Note: the PDK is modified. The flow below ran on IHP SG13G2 with a modified .lib file, in which the cells' delays, pin capacitances and power were randomly rescaled. The results are therefore not those of the original IHP SG13G2. The other PDK files (.lef, .gds, wire RC) are unchanged.

[src/rtl/alu_pkg.sv]
// alu_pkg: shared ALU control codes, default width and execute FSM states.
// Codes are shared with the ALU control decoder.
package alu_pkg;

    localparam int ALU_WIDTH = 32;

    localparam logic [3:0] ALU_AND = 4'b0000;
    localparam logic [3:0] ALU_OR  = 4'b0001;
    localparam logic [3:0] ALU_ADD = 4'b0010;
    localparam logic [3:0] ALU_MUL = 4'b0011;
    localparam logic [3:0] ALU_SUB = 4'b0110;
    localparam logic [3:0] ALU_SLT = 4'b0111;

    typedef enum logic {
        S_IDLE = 1'b0,
        S_MULT = 1'b1
    } alu_state_t;

endpackage

[src/rtl/alu_mult_seq.sv]
// alu_mult_seq: iterative shift-add multiplier, one partial product per cycle.
// Produces the low WIDTH bits, which are identical for signed and unsigned.
module alu_mult_seq
    import alu_pkg::*;
#(
    parameter int WIDTH = ALU_WIDTH
) (
    input  logic             clk,
    input  logic             reset,
    input  logic             i_start,
    input  logic             i_run,
    input  logic [WIDTH-1:0] i_a,
    input  logic [WIDTH-1:0] i_b,
    output logic             o_done,
    output logic [WIDTH-1:0] o_product
);

    localparam int CW = $clog2(WIDTH);

    logic [WIDTH-1:0] r_mcand;
    logic [WIDTH-1:0] r_mplier;
    logic [WIDTH-1:0] r_acc;
    logic [CW-1:0]    r_cnt;
    logic [WIDTH-1:0] w_addend;

    assign w_addend  = r_mplier[0] ? r_mcand : '0;
    // Sum including the current step, so the last step is usable on done
    assign o_product = r_acc + w_addend;
    assign o_done    = i_run && (r_cnt == CW'(WIDTH - 1));

    always_ff @(posedge clk or negedge reset) begin
        if (!reset) begin
            r_mcand  <= '0;
            r_mplier <= '0;
            r_acc    <= '0;
            r_cnt    <= '0;
        end else if (i_start) begin
            r_mcand  <= i_a;
            r_mplier <= i_b;
            r_acc    <= '0;
            r_cnt    <= '0;
        end else if (i_run) begin
            r_acc    <= o_product;
            r_mcand  <= r_mcand << 1;
            r_mplier <= r_mplier >> 1;
            r_cnt    <= r_cnt + 1'b1;
        end
    end

endmodule

[src/rtl/alu_exec.sv]
// alu_exec: execute-stage ALU with valid/ready handshake and registered flags.
// Define ALU_MULT_EN to add the iterative multiplier (code 0011).
module alu_exec
    import alu_pkg::*;
#(
    parameter int WIDTH = ALU_WIDTH
) (
    input  logic             clk,
    input  logic             reset,
    input  logic             in_valid,
    output logic             in_ready,
    input  logic [3:0]       alu_ctrl,
    input  logic [WIDTH-1:0] src_a,
    input  logic [WIDTH-1:0] src_b,
    output logic             out_valid,
    input  logic             out_ready,
    output logic [WIDTH-1:0] result,
    output logic             zero,
    output logic             overflow,
    output logic             busy
);

    alu_state_t       r_state;
    alu_state_t       w_state_nxt;
    logic             w_accept;
    logic             w_is_mul;
    logic             w_mul_done;
    logic [WIDTH-1:0] w_mul_prod;
    logic [WIDTH-1:0] w_sum;
    logic [WIDTH-1:0] w_diff;
    logic [WIDTH-1:0] w_alu_res;
    logic             w_alu_ovf;
    logic [WIDTH-1:0] r_result;
    logic             r_zero;
    logic             r_ovf;
    logic             r_out_valid;

    assign busy      = (r_state == S_MULT);
    assign in_ready  = !busy && (!r_out_valid || out_ready);
    assign w_accept  = in_valid && in_ready;
    assign out_valid = r_out_valid;
    assign result    = r_result;
    assign zero      = r_zero;
    assign overflow  = r_ovf;

`ifdef ALU_MULT_EN
    assign w_is_mul = (alu_ctrl == ALU_MUL);

    alu_mult_seq #(
        .WIDTH(WIDTH)
    ) u_mult (
        .clk      (clk),
        .reset    (reset),
        .i_start  (w_accept && w_is_mul),
        .i_run    (busy),
        .i_a      (src_a),
        .i_b      (src_b),
        .o_done   (w_mul_done),
        .o_product(w_mul_prod)
    );
`else
    assign w_is_mul   = 1'b0;
    assign w_mul_done = 1'b0;
    assign w_mul_prod = '0;
`endif

    assign w_sum  = src_a + src_b;
    assign w_diff = src_a - src_b;

    // Unknown codes fall through to add, matching the decoder default
    always_comb begin
        w_alu_res = w_sum;
        w_alu_ovf = 1'b0;
        unique case (alu_ctrl)
            ALU_SUB: begin
                w_alu_res = w_diff;
                w_alu_ovf = (src_a[WIDTH-1] != src_b[WIDTH-1])
                         && (w_diff[WIDTH-1] != src_a[WIDTH-1]);
            end
            ALU_AND: w_alu_res = src_a & src_b;
            ALU_OR:  w_alu_res = src_a | src_b;
            ALU_SLT: w_alu_res = {{(WIDTH-1){1'b0}},
                                  ($signed(src_a) < $signed(src_b))};
            default: begin
                w_alu_res = w_sum;
                w_alu_ovf = (src_a[WIDTH-1] == src_b[WIDTH-1])
                         && (w_sum[WIDTH-1] != src_a[WIDTH-1]);
            end
        endcase
    end

    always_comb begin
        w_state_nxt = r_state;
        unique case (r_state)
            S_IDLE: if (w_accept && w_is_mul) w_state_nxt = S_MULT;
            S_MULT: if (w_mul_done) w_state_nxt = S_IDLE;
        endcase
    end

    always_ff @(posedge clk or negedge reset) begin
        if (!reset) r_state <= S_IDLE;
        else        r_state <= w_state_nxt;
    end

    always_ff @(posedge clk or negedge reset) begin
        if (!reset) begin
            r_result    <= '0;
            r_zero      <= 1'b1;
            r_ovf       <= 1'b0;
            r_out_valid <= 1'b0;
        end else if (w_accept && !w_is_mul) begin
            r_result    <= w_alu_res;
            r_zero      <= (w_alu_res == '0);
            r_ovf       <= w_alu_ovf;
            r_out_valid <= 1'b1;
        end else if (w_mul_done) begin
            r_result    <= w_mul_prod;
            r_zero      <= (w_mul_prod == '0);
            r_ovf       <= 1'b0;
            r_out_valid <= 1'b1;
        end else if (r_out_valid && out_ready) begin
            r_out_valid <= 1'b0;
        end
    end

endmodule

[config.mk]
export PLATFORM = ihp-sg13g2
export DESIGN_NAME = alu_exec
export DESIGN_NICKNAME = d
export VERILOG_FILES = /design/src/rtl/alu_pkg.sv /design/src/rtl/alu_mult_seq.sv /design/src/rtl/alu_exec.sv
export SDC_FILE = /design/constraint.sdc
export NUM_CORES = 1
export LEC_CHECK = 0
export ABC_AREA = 1
export BUFFER_PORTS_ARGS = -buffer_cell sg13g2_buf_2
export CORE_UTILIZATION = 45
export CTS_BUF_LIST = sg13g2_buf_4
export DETAILED_ROUTE_END_ITERATION = 8
export GPL_TIMING_DRIVEN = 1
export LIB_FILES = /design/modified/sg13g2_stdcell_typ_1p20V_25C.lib
export PLACE_DENSITY = 0.79
export SLEW_MARGIN = 30
export SYNTH_ARGS = -nofsm -noshare
export SYNTH_HDL_FRONTEND = slang
export SYNTH_SLANG_ARGS = --single-unit
export TNS_END_PERCENT = 30
[constraint.sdc]
create_clock -name clk -period 1.6 [get_ports clk]
set_input_delay 0.08 -clock clk [delete_from_list [all_inputs] [get_ports clk]]
set_output_delay 0.08 -clock clk [all_outputs]
set_load 0.005 [all_outputs]
[ihp-sg13g2_excerpts/config.mk]
# Some lines of ihp-sg13g2/config.mk
# A value set with ?= is a default, which the design's own settings replace.
export DONT_USE_CELLS += \
sg13g2_lgcp_1 \
sg13g2_sighold \
sg13g2_slgcp_1 \
sg13g2_dfrbp_2
export CORE_MARGIN ?= 17.5
export PLACE_DENSITY ?= 0.65
export MIN_ROUTING_LAYER    ?= Metal2
export MAX_ROUTING_LAYER    ?= Metal5
[ihp-sg13g2_excerpts/tech.lef]
# Some lines of ihp-sg13g2/lef/sg13g2_tech.lef
LAYER Metal2
  TYPE ROUTING ;
  DIRECTION VERTICAL ;
  PITCH 0.48 ;
  WIDTH 0.20 ;
END Metal2
LAYER Metal3
  TYPE ROUTING ;
  DIRECTION HORIZONTAL ;
  PITCH 0.42 ;
  WIDTH 0.20 ;
END Metal3
LAYER Metal4
  TYPE ROUTING ;
  DIRECTION VERTICAL ;
  PITCH 0.48 ;
  WIDTH 0.20 ;
END Metal4
LAYER Metal5
  TYPE ROUTING ;
  DIRECTION HORIZONTAL ;
  PITCH 0.42 ;
  WIDTH 0.20 ;
END Metal5
# Some lines of ihp-sg13g2/lef/sg13g2_stdcell.lef
SITE CoreSite
  CLASS CORE ;
  SIZE 0.48 BY 3.78 ;
END CoreSite
[ihp-sg13g2_excerpts/setRC.tcl]
# Some lines of ihp-sg13g2/setRC.tcl
# Resistance in kohm and capacitance in pF, per um of wire. Final timing uses extracted values instead.
set_layer_rc -layer Metal2 -resistance 2.53519E-03 -capacitance 1.69121E-04
set_layer_rc -layer Metal3 -resistance 1.54329E-03 -capacitance 1.82832E-04
set_layer_rc -layer Metal4 -resistance 6.31424E-04 -capacitance 1.66454E-04
set_layer_rc -layer Metal5 -resistance 6.84051E-04 -capacitance 8.57431E-05
set_wire_rc -signal -resistance 2.07259E-03 -capacitance 1.73072E-04
set_wire_rc -clock -resistance 2.48603E-03 -capacitance 1.44812E-04
[ihp-sg13g2_excerpts/modified/cells.lib]
/* modified .lib (not the original values) */
/* Excerpt of the modified library that the flow read. Cells: for some kinds of gate, the type with
   the most instances after synthesis of run 1. Some cells of the worst setup path after layout of
   run 1 are included. Some of that path's arcs have their delay table, with only the index points
   near the path's slews and loads. The other tables are samples, cut to their first index points.
   Other cells, attributes and tables are omitted. */
/* /design/modified/sg13g2_stdcell_typ_1p20V_25C.lib (modified) */
library (sg13g2_stdcell_typ_1p20V_25C) {
  delay_model : table_lookup;
  capacitive_load_unit (1,pf);
  leakage_power_unit : "1pW";
  time_unit : "1ns";
  voltage_unit : "1V";
  input_threshold_pct_fall : 50;
  input_threshold_pct_rise : 50;
  nom_voltage : 1.2;
  output_threshold_pct_fall : 50;
  output_threshold_pct_rise : 50;
  slew_lower_threshold_pct_fall : 20;
  slew_lower_threshold_pct_rise : 20;
  slew_upper_threshold_pct_fall : 80;
  slew_upper_threshold_pct_rise : 80;
  power_lut_template (POWER_7x7ds1) {
    variable_1 : input_transition_time;
    variable_2 : total_output_net_capacitance;
  }
  lu_table_template (TIMING_DELAY_7x7ds1) {
    variable_1 : input_net_transition;
    variable_2 : total_output_net_capacitance;
  }
  power_lut_template (passive_POWER_7x1ds1) {
    variable_1 : input_transition_time;
  }
  cell (sg13g2_a21oi_1) {
    area : 9.072;
    cell_leakage_power : 82.4234;
    pin (Y) {
      direction : "output";
      function : "!((A1*A2)+B1)";
      timing () {
        related_pin : "A1";
        timing_sense : negative_unate;
        timing_type : combinational;
        cell_rise (TIMING_DELAY_7x7ds1) {
          index_1 ("0.0186, 0.0966");
          index_2 ("0.001, 0.0234, 0.039");
          values ( \
            "0.0422192, 0.160833, 0.241862", \
            "0.065383, 0.190046, 0.271457" \
          );
        }
      }
    }
    pin (A1) {
      direction : "input";
      capacitance : 0.00213988;
    }
    pin (A2) {
      direction : "input";
      capacitance : 0.00216514;
    }
    pin (B1) {
      direction : "input";
      capacitance : 0.00204359;
    }
  }
  cell (sg13g2_and2_1) {
    area : 9.072;
    cell_leakage_power : 111.464;
    pin (X) {
      direction : "output";
      function : "(A*B)";
      timing () {
        related_pin : "A";
        timing_sense : positive_unate;
        timing_type : combinational;
        cell_rise (TIMING_DELAY_7x7ds1) {
          index_1 ("0.0186, 0.0966");
          index_2 ("0.001, 0.0234, 0.039");
          values ( \
            "0.0623196, 0.126977, 0.168058", \
            "0.092578, 0.15815, 0.19916" \
          );
        }
      }
    }
    pin (A) {
      direction : "input";
      capacitance : 0.00233916;
    }
    pin (B) {
      direction : "input";
      capacitance : 0.00233323;
    }
  }
  cell (sg13g2_buf_1) {
    area : 7.2576;
    cell_leakage_power : 168.785;
    pin (X) {
      direction : "output";
      function : "A";
    }
    pin (A) {
      direction : "input";
      capacitance : 0.00158437;
    }
  }
  cell (sg13g2_buf_2) {
    area : 9.072;
    pin (X) {
      direction : "output";
      function : "A";
      timing () {
        related_pin : "A";
        timing_sense : positive_unate;
        timing_type : combinational;
        cell_fall (TIMING_DELAY_7x7ds1) {
          index_1 ("0.0186, 0.0966");
          index_2 ("0.001, 0.0468, 0.078");
          values ( \
            "0.0732572, 0.147082, 0.189247", \
            "0.116794, 0.192179, 0.234446" \
          );
        }
      }
    }
    pin (A) {
      direction : "input";
      capacitance : 0.00183348;
    }
  }
  cell (sg13g2_dfrbpq_1) {
    area : 48.9888;
    cell_leakage_power : 546.252;
    pin (Q) {
      direction : "output";
      function : "IQ";
      timing () {
        related_pin : "CLK";
        timing_sense : non_unate;
        timing_type : rising_edge;
        cell_rise (TIMING_DELAY_7x7ds1) {
          index_1 ("0.0186, 0.0966");
          index_2 ("0.001, 0.0234, 0.039");
          values ( \
            "0.164128, 0.232634, 0.278116", \
            "0.203577, 0.272687, 0.318291" \
          );
        }
      }
    }
    pin (CLK) {
      direction : "input";
      capacitance : 0.00249271;
      internal_power () {
        rise_power (passive_POWER_7x1ds1) {
          index_1 ("0.0186, 0.0966, 0.174");
          values ( \
            "0.017233, 0.0166304, 0.0166716" \
          );
        }
      }
    }
    pin (D) {
      direction : "input";
      capacitance : 0.00127766;
    }
    pin (RESET_B) {
      direction : "input";
      capacitance : 0.00457799;
    }
    ff (IQ,IQN) {
      clear : "RESET_B'";
      clocked_on : "CLK";
      next_state : "D";
    }
  }
  cell (sg13g2_inv_1) {
    area : 5.4432;
    cell_leakage_power : 57.3329;
    pin (Y) {
      direction : "output";
      function : "!(A)";
      timing () {
        related_pin : "A";
        timing_sense : negative_unate;
        timing_type : combinational;
        cell_fall (TIMING_DELAY_7x7ds1) {
          index_1 ("0.0186, 0.0966, 0.174");
          index_2 ("0.001, 0.0234, 0.039");
          values ( \
            "0.0242582, 0.0880208, 0.130062", \
            "0.0484147, 0.143777, 0.189688", \
            "0.0614963, 0.185312, 0.23933" \
          );
        }
      }
    }
    pin (A) {
      direction : "input";
      capacitance : 0.00272408;
    }
  }
  cell (sg13g2_mux2_1) {
    area : 18.144;
    cell_leakage_power : 322.704;
    pin (X) {
      direction : "output";
      function : "(!S*A0)+(S*A1)";
      timing () {
        related_pin : "A0";
        timing_sense : positive_unate;
        timing_type : combinational;
        cell_rise (TIMING_DELAY_7x7ds1) {
          index_1 ("0.0186, 0.0966");
          index_2 ("0.001, 0.0234");
          values ( \
            "0.068431, 0.1296", \
            "0.0991918, 0.160649" \
          );
        }
      }
    }
    pin (A0) {
      direction : "input";
      capacitance : 0.00189077;
    }
    pin (A1) {
      direction : "input";
      capacitance : 0.00196153;
    }
    pin (S) {
      direction : "input";
      capacitance : 0.00343421;
    }
  }
  cell (sg13g2_nand2_1) {
    area : 7.2576;
    cell_leakage_power : 59.3093;
    pin (Y) {
      direction : "output";
      function : "!(A*B)";
      internal_power () {
        related_pin : "B";
        rise_power (POWER_7x7ds1) {
          index_1 ("0.0186, 0.0966");
          index_2 ("0.001, 0.0234, 0.039");
          values ( \
            "0.00216751, 0.00233145, 0.00230402", \
            "0.001998, 0.00218019, 0.00218596" \
          );
        }
      }
    }
    pin (A) {
      direction : "input";
      capacitance : 0.00242418;
    }
    pin (B) {
      direction : "input";
      capacitance : 0.00250162;
    }
  }
  cell (sg13g2_nand2_2) {
    area : 10.8864;
    pin (Y) {
      direction : "output";
      function : "!(A*B)";
      timing () {
        related_pin : "A";
        timing_sense : negative_unate;
        timing_type : combinational;
        cell_rise (TIMING_DELAY_7x7ds1) {
          index_1 ("0.0186, 0.0966, 0.174");
          index_2 ("0.001, 0.0468, 0.078");
          values ( \
            "0.0167647, 0.0710883, 0.106654", \
            "0.031957, 0.106069, 0.142869", \
            "0.0392975, 0.13363, 0.174785" \
          );
        }
      }
    }
    pin (A) {
      direction : "input";
      capacitance : 0.00469696;
    }
    pin (B) {
      direction : "input";
      capacitance : 0.00479903;
    }
  }
  cell (sg13g2_nor2_1) {
    area : 7.2576;
    cell_leakage_power : 110.288;
    pin (Y) {
      direction : "output";
      function : "!(A+B)";
      internal_power () {
        related_pin : "B";
        rise_power (POWER_7x7ds1) {
          index_1 ("0.0186, 0.0966, 0.174");
          index_2 ("0.001, 0.0234");
          values ( \
            "0.00214703, 0.00254861", \
            "0.00206685, 0.00230515", \
            "0.00221496, 0.00228389" \
          );
        }
      }
    }
    pin (A) {
      direction : "input";
      capacitance : 0.00243254;
    }
    pin (B) {
      direction : "input";
      capacitance : 0.00233525;
    }
  }
  cell (sg13g2_nor2_2) {
    area : 10.8864;
    pin (Y) {
      direction : "output";
      function : "!(A+B)";
      timing () {
        related_pin : "B";
        timing_sense : negative_unate;
        timing_type : combinational;
        cell_rise (TIMING_DELAY_7x7ds1) {
          index_1 ("0.0186, 0.0966, 0.174");
          index_2 ("0.001, 0.0234");
          values ( \
            "0.0323033, 0.10329", \
            "0.0536483, 0.138572", \
            "0.0646318, 0.168078" \
          );
        }
      }
    }
    pin (A) {
      direction : "input";
      capacitance : 0.00464266;
    }
    pin (B) {
      direction : "input";
      capacitance : 0.00448346;
    }
  }
  cell (sg13g2_o21ai_1) {
    area : 9.072;
    cell_leakage_power : 108.91;
    pin (Y) {
      direction : "output";
      function : "!((A1+A2)*B1)";
      timing () {
        related_pin : "A1";
        timing_sense : negative_unate;
        timing_type : combinational;
        cell_rise (TIMING_DELAY_7x7ds1) {
          index_1 ("0.0186, 0.0966, 0.174");
          index_2 ("0.001, 0.0234");
          values ( \
            "0.0962518, 0.322023", \
            "0.137302, 0.368686", \
            "0.163993, 0.408622" \
          );
        }
      }
    }
    pin (A1) {
      direction : "input";
      capacitance : 0.00289953;
    }
    pin (A2) {
      direction : "input";
      capacitance : 0.00287292;
    }
    pin (B1) {
      direction : "input";
      capacitance : 0.00276028;
    }
  }
  cell (sg13g2_or2_1) {
    area : 9.072;
    cell_leakage_power : 87.3202;
    pin (X) {
      direction : "output";
      function : "(A+B)";
      timing () {
        related_pin : "A";
        timing_sense : positive_unate;
        timing_type : combinational;
        cell_rise (TIMING_DELAY_7x7ds1) {
          index_1 ("0.0186, 0.0966, 0.174");
          index_2 ("0.001, 0.0234, 0.039");
          values ( \
            "0.0428387, 0.0929792, 0.125988", \
            "0.0710831, 0.121621, 0.154671", \
            "0.0892977, 0.140497, 0.173515" \
          );
        }
      }
    }
    pin (A) {
      direction : "input";
      capacitance : 0.00259219;
    }
    pin (B) {
      direction : "input";
      capacitance : 0.00241198;
    }
  }
  cell (sg13g2_tielo) {
    area : 7.2576;
    cell_leakage_power : 73.467;
    pin (L_LO) {
      direction : "output";
      function : "0";
    }
  }
  cell (sg13g2_xnor2_1) {
    area : 14.5152;
    cell_leakage_power : 284.36;
    pin (Y) {
      direction : "output";
      function : "!(A^B)";
      timing () {
        related_pin : "A";
        timing_sense : non_unate;
        timing_type : combinational;
        cell_rise (TIMING_DELAY_7x7ds1) {
          index_1 ("0.0186, 0.0966");
          index_2 ("0.001, 0.0234, 0.039");
          values ( \
            "0.042429, 0.145404, 0.215551", \
            "0.0639115, 0.170495, 0.240926" \
          );
        }
      }
    }
    pin (A) {
      direction : "input";
      capacitance : 0.00393525;
    }
    pin (B) {
      direction : "input";
      capacitance : 0.00356182;
    }
  }
}
Results with the modified .lib:
== Word level (Yosys, flattened, before mapping) ==
Index checks and enable logic that the tools add are counted.
Operators by class
  add/sub/neg operators: 2
  equal/unequal tests: 7
  reduce and logical (&&, ||, !) cells: 12
  bitwise logic cells: 3
  multiplexer cells: 8
  order comparisons: 1
Operators by type and width (number)
  32-bit one-hot mux with 4 select lines: 1
  32-bit adder: 1
  32-bit AND: 1
  32-bit logical NOT: 1
  32-bit less-than comparator: 1
  32-bit 2-to-1 mux: 1
  32-bit bitwise OR: 1
  32-bit subtractor: 1
  4-bit by 3-bit equality test with 1-bit output, second input constant: 2
  1-bit logical AND: 5
  4-bit by 1-bit equality test with 1-bit output, second input constant: 1
  4-bit logical NOT: 1
  1-bit 2-to-1 mux: 4
  1-bit one-hot mux with 2 select lines: 2
  1-bit != test: 3
  3-bit OR reduction: 1
  1-bit logical NOT: 2
  2-bit nonzero test: 1
  1-bit equality test: 1
  1-bit logical OR: 1
  1-bit NOT: 1
Storage, ports and cells
  bits of input ports: 72
  output and inout bits: 37
  register bits after elaboration: 36
  logic and storage cells: 38

== Longest topological paths before layout ==
Gate-level depths: netlist of run 1.
  word-level depth: 5
  gate-level depth with buffers: 32
  depth with buffers taken out: 31

== Least setup slack after synthesis of run 1 ==
OpenSTA, ideal clock, no wires.
  path type: in2reg
  from: input port src_b[1]
  to: register r_zero, in the netlist zero
  setup slack: 26 ps
  cell stages on the path: 31
  data required time: 1478 ps
  arrival: 1452 ps
  cells stage by stage: buf_8 > xor2_1 > nand2_2 > nand2_2 > nand2_2 > nand2b_1 > nand3_1 > nand2_2 > nand3_1 > nand2_2 > nand3_1 > nand2_2 > nand2_2 > nand2_2 > nand2_2 > nand2_2 > nand3_1 > nand2_2 > nand3_1 > nand2_2 > nand2_2 > nand2_2 > nand2_1 > nand2_1 > xnor2_1 > a21oi_1 > nand2_2 > nor2_2 > nand3_1 > nand2_1 > nand2_2
On the way
  word-level cells in the longest chain between the ends: 4
  elaborated cells between the ends (all ways): 8
RTL lines
  from (decl): RTL line alu_exec.sv:14  | input logic [WIDTH-1:0] src_b,
  32-bit adder, or another cell as far along: RTL line alu_exec.sv:67  | assign w_sum = src_a + src_b;
  32-bit one-hot mux with 4 select lines (*): RTL line alu_exec.sv:74  | unique case (alu_ctrl)
  32-bit logical NOT (*): RTL line alu_exec.sv:113  | r_zero <= (w_alu_res == '0);
  1-bit 2-to-1 mux (*): RTL line alu_exec.sv:111  | end else if (w_accept && !w_is_mul) begin
  to (signal assigned): RTL line alu_exec.sv:113
  to (signal assigned): RTL line alu_exec.sv:118  | r_zero <= (w_mul_prod == '0);
  to (decl): RTL line alu_exec.sv:34  | logic r_zero;
Every way passes the cells marked *; elsewhere a longest branch is shown, timed or not. The select of a mux whose other input is x is not followed.
A chain may end at the register's enable or synchronous reset.

== Worst setup path in the final report of run 1 ==
  from: input port src_b[2]
  to: register r_zero, in the netlist zero
The elaborated chain is that of the path after synthesis.

== The excerpt's cells in the synthesized netlist of run 1 ==
Cells by type
  nand2_1: number 169, area of all instances 1226.5 sq um
  nor2_1: number 146, area of all instances 1059.6 sq um
  inv_1: number 122, area of all instances 664.1 sq um
  a21oi_1: number 90, area of all instances 816.5 sq um
  nand2_2: number 59, area of all instances 642.3 sq um
  o21ai_1: number 36, area of all instances 326.6 sq um
  dfrbpq_1: number 35, area of all instances 1714.6 sq um
  xnor2_1: number 26, area of all instances 377.4 sq um
  buf_1: number 15, area of all instances 108.9 sq um
  mux2_1: number 14, area of all instances 254.0 sq um
  nor2_2: number 5, area of all instances 54.4 sq um
  and2_1: number 5, area of all instances 45.4 sq um
  buf_2: number 2, area of all instances 18.1 sq um
  or2_1: number 1, area of all instances 9.1 sq um
  tielo: number 1, area of all instances 7.3 sq um
  types not in the excerpt (19): number 198, area of all instances 2061.0 sq um
  all cells: number 924, area of all instances 9385.7 sq um

== Cell delays on the worst setup path of the routed design of run 1 ==
Loads are pin plus wire capacitance. Wire resistance can move a delay away from a plain table lookup.
Start of the path
  path type: in2reg
  input arrival: 0.0800 ns
Arcs
  buf_2: arc A -> X, edge in and out fall -> fall, input wire delay 0.0000 ns, slew at the input 0.0001 ns, fanout 4, load 0.0156 pF, cell delay 0.0862 ns, output arrival 0.1663 ns
  nor2_1: arc A -> Y, edge in and out fall -> rise, input wire delay 0.0001 ns, slew at the input 0.0423 ns, fanout 1, load 0.0049 pF, cell delay 0.0753 ns, output arrival 0.2417 ns
  inv_1: arc A -> Y, edge in and out rise -> fall, input wire delay 0.0000 ns, slew at the input 0.0612 ns, fanout 2, load 0.0072 pF, cell delay 0.0599 ns, output arrival 0.3016 ns
  nand3_1: arc B -> Y, edge in and out fall -> rise, input wire delay 0.0000 ns, slew at the input 0.0429 ns, fanout 2, load 0.0064 pF, cell delay 0.0449 ns, output arrival 0.3465 ns
  nand3_1: arc A -> Y, edge in and out rise -> fall, input wire delay 0.0001 ns, slew at the input 0.0395 ns, fanout 2, load 0.0114 pF, cell delay 0.0947 ns, output arrival 0.4413 ns
  nand2_2: arc A -> Y, edge in and out fall -> rise, input wire delay 0.0001 ns, slew at the input 0.0946 ns, fanout 2, load 0.0086 pF, cell delay 0.0438 ns, output arrival 0.4852 ns
  nand3_1: arc A -> Y, edge in and out rise -> fall, input wire delay 0.0001 ns, slew at the input 0.0337 ns, fanout 2, load 0.0084 pF, cell delay 0.0777 ns, output arrival 0.5630 ns
  buf_1: arc A -> X, edge in and out fall -> fall, input wire delay 0.0001 ns, slew at the input 0.0757 ns, fanout 1, load 0.0061 pF, cell delay 0.1073 ns, output arrival 0.6703 ns
  nand2_2: arc A -> Y, edge in and out fall -> rise, input wire delay 0.0001 ns, slew at the input 0.0356 ns, fanout 2, load 0.0059 pF, cell delay 0.0263 ns, output arrival 0.6967 ns
  nand3_1: arc A -> Y, edge in and out rise -> fall, input wire delay 0.0000 ns, slew at the input 0.0236 ns, fanout 2, load 0.0088 pF, cell delay 0.0764 ns, output arrival 0.7732 ns
  nand2_2: arc A -> Y, edge in and out fall -> rise, input wire delay 0.0001 ns, slew at the input 0.0781 ns, fanout 2, load 0.0067 pF, cell delay 0.0370 ns, output arrival 0.8103 ns
  nand3_1: arc A -> Y, edge in and out rise -> fall, input wire delay 0.0001 ns, slew at the input 0.0285 ns, fanout 1, load 0.0071 pF, cell delay 0.0695 ns, output arrival 0.8798 ns
  (+7 left out)
  nand2_2: arc A -> Y, edge in and out rise -> fall, input wire delay 0.0003 ns, slew at the input 0.0450 ns, fanout 2, load 0.0084 pF, cell delay 0.0428 ns, output arrival 1.2545 ns
  nand2_2: arc A -> Y, edge in and out fall -> rise, input wire delay 0.0001 ns, slew at the input 0.0332 ns, fanout 3, load 0.0172 pF, cell delay 0.0400 ns, output arrival 1.2945 ns
  nand3_1: arc A -> Y, edge in and out rise -> fall, input wire delay 0.0003 ns, slew at the input 0.0481 ns, fanout 2, load 0.0085 pF, cell delay 0.0824 ns, output arrival 1.3773 ns
  nand2_2: arc A -> Y, edge in and out fall -> rise, input wire delay 0.0001 ns, slew at the input 0.0790 ns, fanout 2, load 0.0079 pF, cell delay 0.0390 ns, output arrival 1.4164 ns
  nand2_2: arc A -> Y, edge in and out rise -> fall, input wire delay 0.0000 ns, slew at the input 0.0362 ns, fanout 2, load 0.0096 pF, cell delay 0.0428 ns, output arrival 1.4592 ns
  nand3_1: arc B -> Y, edge in and out fall -> rise, input wire delay 0.0001 ns, slew at the input 0.0441 ns, fanout 1, load 0.0037 pF, cell delay 0.0384 ns, output arrival 1.4977 ns
  nor2b_2: arc B_N -> Y, edge in and out rise -> rise, input wire delay 0.0000 ns, slew at the input 0.0421 ns, fanout 2, load 0.0120 pF, cell delay 0.1274 ns, output arrival 1.6251 ns
  nand2_2: arc A -> Y, edge in and out rise -> fall, input wire delay 0.0002 ns, slew at the input 0.0696 ns, fanout 1, load 0.0050 pF, cell delay 0.0422 ns, output arrival 1.6675 ns
  nor2_2: arc B -> Y, edge in and out fall -> rise, input wire delay 0.0000 ns, slew at the input 0.0298 ns, fanout 1, load 0.0032 pF, cell delay 0.0425 ns, output arrival 1.7100 ns
  nand3_1: arc A -> Y, edge in and out rise -> fall, input wire delay 0.0000 ns, slew at the input 0.0343 ns, fanout 1, load 0.0029 pF, cell delay 0.0501 ns, output arrival 1.7601 ns
  nand2_1: arc A -> Y, edge in and out fall -> rise, input wire delay 0.0000 ns, slew at the input 0.0420 ns, fanout 1, load 0.0056 pF, cell delay 0.0356 ns, output arrival 1.7957 ns
  nand2_2: arc A -> Y, edge in and out rise -> fall, input wire delay 0.0000 ns, slew at the input 0.0325 ns, fanout 1, load 0.0016 pF, cell delay 0.0270 ns, output arrival 1.8226 ns
At the end point
  arrival: 1.8227 ns
  data required time: 1.7634 ns
  setup slack: -0.0593 ns

Results with the modified .lib:
==> flow_summary.ini, run 1 <==
[pwr]
leakage_nw = 679.8
power_density_nw_per_um2 = 375.9
peakVddDrop_mv = 12.56

[clock_network]
clk_path_buf_depth = 2
cts_inserted_buffers = 9
cts.root.buffer_cell = buf_4
cts_sinks = 35
path_clk_slew_ps = 50
cts_tree = built
clk_latency_ps = 270
htree_levels = 3

[worst_hold_path]
hp-class = input port to asynchronous set/reset pin

[floorplanning]
io_pins = 109
rows = 37
die_h_um = 179.4
die_area_sq_um = 32190
core_area_sq_um = 20140
die_w_um = 179.4
taps = 0
start_util_pct = 46.60

[place]
globalplace.congestion = 0.4989
portBuffers = 107
dp_cells = 1197
dp_hpwl_um = 20040
placed_area_sq_um = 11430

[setup_path]
path_class = input port to flip-flop
critPathSlowestCell = nor2b_2
crit_top_cell = nand2_2
critPathCaptureType = flip-flop
crit_fanout = 4
start_kind = input port
worstPathRequired_ps = 1760
crit_path_max_incr_delay_ps = 130
critPathArrivalTime_ps = 1820

[sta]
worst_slew_pin_slew_ps = 309.8
fin_ws_ps = -59.28
rsz0062_at_grt = true
skew_ps = 2.970
finalSetupViolCount = 5
finalCritPeriodShare_pct = 103.7
hold_violations = 0
slew_headroom_pct = 87.65
whs_ps = 77.83
drv_slew = 0
max_freq_ghz = 0.6027
drv_fanout = 0
final.min_clock_period_ps = 1659

[finish]
insertedDiodeCount = 0
area_growth_pct = 28.18
seq_area_sq_um = 1715
multi_input_area_sq_um = 6719
stdcell_area_sq_um = 12030
layout-drive-gt1-share_pct = 18.86
nNetsFinal = 1299
fin_util_pct = 59.74
fin_cells = 1230
fill_cells = 1244

[status]
status = finished, violations left
violations = setup timing

[routing]
drt_iter0_markers = 367
drc = 0
dr.pass1.iters = 4
antenna_left = 0
wl_per_cell_um = 19.39
num_vias = 6699
wl_um = 23850
viasPerCell = 5.446

[grt]
first_global_vias = 6562
grtUsageTotal_pct = 9.864
antenna_found_initial = 0
grt_remaining_overflow = 0
grt_max_degree = 9
grt_pass1_wl_um = 37730

[logic_synthesis]
yosysWarningCount = 1
syn_area_sq_um = 9386
ys_types = 34
synthesis.nets = 996
synth_top_cell_area_share_pct = 18.27
synth_top_area_cell = dfrbpq_1
yosysMostFrequentCell = nand2_1
netlist_instances = 924
synth-seq-cells = 35
synthTopCellsByArea = dfrbpq_1, nand2_1, nor2_1, nand3_1, a21oi_1
syn_area_per_cell_sq_um = 10.16
synthFlopType = dfrbpq_1
ys_seq_area_share_pct = 18.27
synth_commonest_cells = nand2_1, nor2_1, inv_1, nand3_1, a21oi_1

[flow_run]
cap_violations = 0
==> stage by stage <==
stage	setup TNS (ps)	worst slack, ps	power, mW
floorplan	0	26.40	3.057
CTS	0	1.706	4.473
global placement	-1947	-338.8	3.690
finish	-155.9	-59.28	4.522
global route	-1514	-195.6	4.751
detailed placement	-2896	-383.8	3.729
==> repair_timing <==
action,in CTS,in global routing
hold buffers,1,1
endpoints found under the hold margin,1,1
resized for setup,5,33
setup buffers,3,14
pin swaps,6,20
setup endpoints to repair,1,13
==> final timing paths <==
| path | startpoint | to | slack (ps) | cells after the start |
|---|---|---|---|---|
| min | reset | result[9] | 80 | 1 |
| min in group clk | src_a[31] | overflow | 120 | 4 |
| max reg2reg | out_valid | result[1] | 350 | 6 |
| max | src_b[2] | zero | -60 | 31 |
| max in group asynchronous | reset | result[25] | 1120 | 2 |
| min reg2reg | result[30] | result[30] | 290 | 2 |
==> layout by cell type, fill, tap and decap left out, types with 14 or more instances in the layout <==
cell / netlist / final
nand2b_1: 27 / 27
o21ai_1: 36 / 36
nand2_2: 59 / 67
a21oi_1: 90 / 83
buf_2: 2 / 110
buf_4: 2 / 14
nor2b_1: 16 / 15
buf_1: 15 / 199
inv_1: 122 / 119
dfrbpq_1: 35 / 35
xnor2_1: 26 / 26
nand2_1: 169 / 161
mux2_1: 14 / 14
nor2_1: 146 / 143
nand3_1: 94 / 94
==> metal layers <==
layer | up-vias | track usage (%) | wire (um)
Metal5 | - | 0 | 45
Metal4 | 5 | 0.4067 | 1229
Metal3 | 236 | 15.66 | 10380
Metal2 | 2885 | 24.31 | 12190
Metal1 | 3573 | - | -
==> kinds of logic after synthesis <==
group / share of synthesized area, %
other: 0.07733
XOR/XNOR: 4.330
multiplexers: 2.706
buffers and inverters: 11.10
AO/OA/AOI/OAI: 15.25
flip-flops: 18.27
AND/OR/NAND/NOR: 48.27
==> cell type report <==
cell class / instances / share of cell area, %
tie cells: 1 / 0.06032
clock buffers: 14 / 1.689
inverters: 130 / 6.047
multi-input cells: 733 / 55.84
repair buffers: 317 / 22.11
flip-flops and latches: 35 / 14.25
==> state kept, by name, indices dropped and copies added (netlist names) <==
register and cells:
result 32, out_valid 1, zero 1, overflow 1
==> where the power goes <==
group	switching, mW	internal, mW	total (mW)
combinational	0.652	0.899	1.55
clock	0.226	0.508	0.735
sequential	0.0574	2.18	2.24
==> worst max-delay path: cells and delay by family <==
kind / cells / cell delay, ps
buffers and inverters: 3 / 260
and+or+nand+nor: 28 / 1490
(Power assumes the default switching activity.)
==> inputs of run 2 (changes only) <==
- CORE_UTILIZATION: 45 -> 50
- GPL_TIMING_DRIVEN: 1 -> 0
- PLACE_DENSITY: 0.79 -> 0.86
- SYNTH_HIERARCHICAL: not set -> 1
Results with the modified .lib:
==> run 2 against run 1 <==
  * The run still ends with setup timing unresolved
  * Setup slack gained 6.3 ps
  * Routed wire length fell by 0.11%
  * First-iteration DRC count is 4.9% lower
  * Sequential share of layout area rose by 0.98 points
  * Combinational power is 6% lower
  * Worst hold slack worse by 49 ps
  * Largest power group unchanged
==> flow_summary.ini, run 2 <==
[sta]
skew_ps = 5.254
drv_slew = 0
hold_violations = 0
final.min_clock_period_ps = 1653
finalSetupViolCount = 4
setup_tns_ps = -135.6
whs_ps = 28.68
finalCritPeriodShare_pct = 103.3
fin_ws_ps = -53.03
drv_fanout = 0
max_freq_ghz = 0.6050
rsz0062_at_grt = true
worst_slew_pin_slew_ps = 332.7
slew_headroom_pct = 86.73

[status]
violations = setup timing
status = finished, violations left

[clock_network]
cts_sinks = 35
htree_levels = 3
clk_latency_ps = 270
cts.root.buffer_cell = buf_4
path_clk_slew_ps = 50
cts_tree = built
clk_path_buf_depth = 2
cts_inserted_buffers = 9

[finish]
layout_common_cells = nand2_1, nor2_1, inv_1, buf_2, nand3_1
insertedDiodeCount = 0
multi_input_area_sq_um = 6804
seq_area_sq_um = 1715
fin_util_pct = 62.42
layout-drive-gt1-share_pct = 23.91
stdcell_area_sq_um = 11260
largest_reg_flops = 32
final_common_cell = nand2_1
nNetsFinal = 1169
area_growth_pct = 19.95
fill_cells = 1065

[routing]
viasPerCell = 5.800
dr.pass1.iters = 5
wl_um = 23820
num_vias = 6380
drt_iter0_markers = 349
drc = 0
antenna_left = 0
wl_per_cell_um = 21.65

[logic_synthesis]
synth_top_cell_area_share_pct = 18.27
ys_types = 34
ys_seq_area_share_pct = 18.27
syn_area_sq_um = 9386
synthFlopType = dfrbpq_1
netlist_instances = 924
synthTopCellsByArea = dfrbpq_1, nand2_1, nor2_1, nand3_1, a21oi_1
synth_commonest_cells = nand2_1, nor2_1, inv_1, nand3_1, a21oi_1
synth_top_area_cell = dfrbpq_1
yosysWarningCount = 3
syn_area_per_cell_sq_um = 10.16
yosysMostFrequentCell = nand2_1
synth-seq-cells = 35
synthesis.nets = 996

[setup_path]
critPathArrivalTime_ps = 1790
start_kind = input port
endpoint = result[24]
worstPathRequired_ps = 1740
r2r_cells = 8
reg2reg_slack_ps = 160
rr_endpoint = result[13]
critPathCaptureType = flip-flop
path_class = input port to flip-flop
crit_start = alu_ctrl[3]
crit_fanout = 8
r2r_start = out_valid

[floorplanning]
start_util_pct = 52.04
core_area_sq_um = 18040
rows = 35
die_area_sq_um = 29590
die_w_um = 172.0
io_pins = 109
taps = 0
die_h_um = 172.0

[pwr]
peakVddDrop_mv = 6.329
power_density_nw_per_um2 = 393.0
leakage_nw = 577.7
power_mw = 4.425

[flow_run]
cap_violations = 0

[place]
portBuffers = 99
placed_area_sq_um = 10440
globalplace.congestion = 0.5029
dp_hpwl_um = 18750

[worst_hold_path]
min_from = in_valid
hp-class = input port to flip-flop

[grt]
grt_remaining_overflow = 0
antenna_found_initial = 0
grtUsageTotal_pct = 10.33
grt_max_degree = 9
grt_pass1_wl_um = 35580
first_global_vias = 5958
-- run 2: kinds of logic after synthesis --
kind of cell / Yosys count / synth area share, %
buffers and inverters: 155 / 11.10
XOR/XNOR: 28 / 4.330
AO/OA/AOI/OAI: 148 / 15.25
flip-flops: 35 / 18.27
AND/OR/NAND/NOR: 543 / 48.27
multiplexers: 14 / 2.706
other: 1 / 0.07733
-- run 2: metal layers --
metal,vias to the layer above,GRT usage (%),wire [um]
Metal5,-,0,8
Metal4,2,0.8589,1421
Metal3,234,16.99,10540
Metal2,2830,24.26,11850
Metal1,3314,-,-
-- run 2: cell type report --
cell class	count	share of cell area (%)
inverter	130	6.575
timing repair buffer	162	12.84
tie	1	0.06446
multi-input combinational	733	60.43
sequential	35	15.23
clock buffer	14	1.805
buffer	25	3.046
-- run 2: how the worst min path moves through the flow --
stage,end,slack (ps),cells past startpoint
4_1_cts,out_valid,3,3
3_3_place_gp,result[30],270,2
5_1_grt,out_valid,-1,3
2_1_floorplan,out_valid,180,0
6_report,out_valid,30,3
3_5_place_dp,result[30],270,2
-- run 2: timing repair --
item,in CTS,in global routing
setup endpoints to repair,19,27
endpoints found under the hold margin,0,1
gates resized for setup,21,53
hold buffers,0,1
setup buffers,2,38
pin swaps,2,31
-- run 2: worst max-delay path: stages --
cell	delay, ps
buf_2	80
nand3b_1	170
nor2_2	160
buf_1	160
buf_2	170
buf_4	160
buf_2	180
buf_8	130
buf_2	150
nand3_1	100
nand2_2	40
a21oi_2	40
buf_2	130
a21oi_2	50
-- run 2: metrics by stage --
stage                     cells  setup slack, ps
after floorplan             924            26.40
after global placement     1023           -591.4
after detailed placement   1045           -769.0
after CTS                  1061           -34.56
after global routing       1100           -213.0
final                      1100           -53.03
-- run 2: report_power, final --
| group | switching, mW | total [mW] | internal [mW] |
|---|---|---|---|
| sequential | 0.0550 | 2.23 | 2.18 |
| combinational | 0.658 | 1.46 | 0.804 |
| clock | 0.221 | 0.729 | 0.507 |
==> inputs of run 3 (changes only) <==
- CORE_ASPECT_RATIO: not set -> 0.8
- CORE_UTILIZATION: 50 -> 30
- PLACE_DENSITY: 0.86 -> 0.6
Results with the modified .lib:
==> run 3 against run 2 <==
  * The flow still finishes with violations (setup timing)
  * First-iteration DRC count decreased by 21%
  * Design area increased by 2.6%
  * Clock skew increased by 2.3 ps
  * Sequential cell count unchanged
  * Setup slack got worse by 99 ps
  * Sequential share of layout area decreased by 0.39 points
  * Cell count increased by 1.7%
==> flow_summary.ini, run 3 (synthesis results as in run 2) <==
[status]
status = finished, violations left
violations = setup timing

[floorplanning]
core_area_sq_um = 30570
rows = 41
io_pins = 109
die_w_um = 232.8
taps = 0
die_h_um = 193.2
start_util_pct = 30.70
die_area_sq_um = 44970

[clock_network]
htree_levels = 3
cts_sinks = 35
path_clk_slew_ps = 60
cts_inserted_buffers = 9
clk_path_buf_depth = 2
cts_tree = built
clk_latency_ps = 270
cts_hold_buf = 0
cts.root.buffer_cell = buf_4

[sta]
whs_ps = 34.01
fin_ws_ps = -151.7
final.min_clock_period_ps = 1752
finalCritPeriodShare_pct = 109.5
drv_fanout = 0
slew_headroom_pct = 88.16
hold_violations = 0
drv_slew = 0
max_freq_ghz = 0.5709
rsz0062_at_grt = true
worst_slew_pin_slew_ps = 296.9
finalSetupViolCount = 6
skew_ps = 7.518

[grt]
antenna_found_initial = 0
grtUsageTotal_pct = 7.566
grt_remaining_overflow = 0
first_global_vias = 6300
grt_max_degree = 9
grt_pass1_wl_um = 39910

[pwr]
p_sw_mw = 0.9618
pwr-share-comb_pct = 34.3
p_int_mw = 3.564
netSwitchingFraction_pct = 21.24
power_mw = 4.527
leakage_nw = 1533
seq_power_share_pct = 49.3
peakVddDrop_mv = 8.539
p_clk_share_pct = 16.4
power_density_nw_per_um2 = 391.8

[flow_run]
cap_violations = 0

[setup_path]
critPathSlowestCell = buf_1
critPathCaptureType = flip-flop
critPathArrivalTime_ps = 1900
worstPathRequired_ps = 1750
start_kind = input port
r2r_start = out_valid
path_class = input port to flip-flop
rr_endpoint = result[14]
r2r_cells = 8
reg2reg_slack_ps = 200
crit_fanout = 4
crit_path_max_incr_delay_ps = 110
crit_top_cell = nand2_2

[finish]
fin_cells = 1119
final_common_cell = nand2_1
insertedDiodeCount = 0
area_growth_pct = 23.10
layout_common_cells = nand2_1, nor2_1, inv_1, buf_2, nand3_1
layout-drive-gt1-share_pct = 24.40
largest_reg_flops = 32
nNetsFinal = 1188

[routing]
num_vias = 6221
wl_per_cell_um = 23.38
dr.pass1.iters = 5
antenna_left = 0
wl_um = 26160
drc = 0
viasPerCell = 5.559
drt_iter0_markers = 277

[place]
dp_hpwl_um = 21530
globalplace.congestion = 0.4803
dp_cells = 1045
portBuffers = 99

[worst_hold_path]
hp-class = input port to asynchronous set/reset pin
run 3: power groups by stage:
| stage | combinational [mW] | sequential, mW | clock [mW] |
|---|---|---|---|
| 2_1_floorplan | 0.803 | 2.25 | 0 |
| 3_3_place_gp | 1.31 | 2.26 | 0 |
| 3_5_place_dp | 1.35 | 2.26 | 0 |
| 4_1_cts | 1.43 | 2.24 | 0.761 |
| 5_1_grt | 1.72 | 2.25 | 0.799 |
| 6_report | 1.55 | 2.23 | 0.742 |
run 3: through the flow:
step                      instance area (sq um)  util, %  TNS (ps)  setup slack [ps]
after floorplan                            9386        -         0             26.40
after global placement                    10280    33.64     -2938            -732.1
after detailed placement                  10440    34.16     -9418            -893.2
after CTS                                 11020    36.03    -50.99            -39.37
after global routing                      11550    37.79     -1803            -314.7
final                                     11550    37.79    -429.6            -151.7
run 3: routing by layer:
layer   vias to the layer above  wire (um)  global-route usage [%]  part of all wire, %
Metal5                        -          0                       0                    0
Metal2                     2777      12960                   17.38                   50
Metal3                       88      12630                   13.29                   48
Metal4                        0        577                 0.01992                  2.2
Metal1                     3356          -                       -                    -
run 3: worst max-delay path: cells and delay by family:
family | cells | cell delay [ps]
simple gates | 26 | 1300
xor+xnor | 1 | 100
compound gates | 1 | 90
buf+inv | 4 | 320
run 3: worst max path at each step:
| stage | start | end | cells past startpoint |
|---|---|---|---|
| CTS | src_b[0] | zero | 27 |
| global route | src_a[2] | zero | 24 |
| finish | src_b[2] | zero | 32 |
| global placement | alu_ctrl[2] | zero | 23 |
| floorplan | src_b[1] | zero | 31 |
| detailed placement | alu_ctrl[0] | zero | 17 |
run 3: timing repair:
item                                   4_1_cts  5_1_grt
gates resized for setup                     46       49
gates cloned                                 0        0
setup endpoints to repair                   26       28
endpoints found under the hold margin        0        0
pin swaps                                   16       27
setup buffers                               24       39
run 3: layout make-up:
class / instances / area [sq um]
Inverter: 130 / 743.9
Fill cell: 2115 / 19020
Tie cell: 1 / 7.258
Sequential cell: 35 / 1715
Multi-Input combinational cell: 733 / 6804
Timing Repair Buffer: 181 / 1722
Buffer: 25 / 359.3
Clock buffer: 14 / 203.2
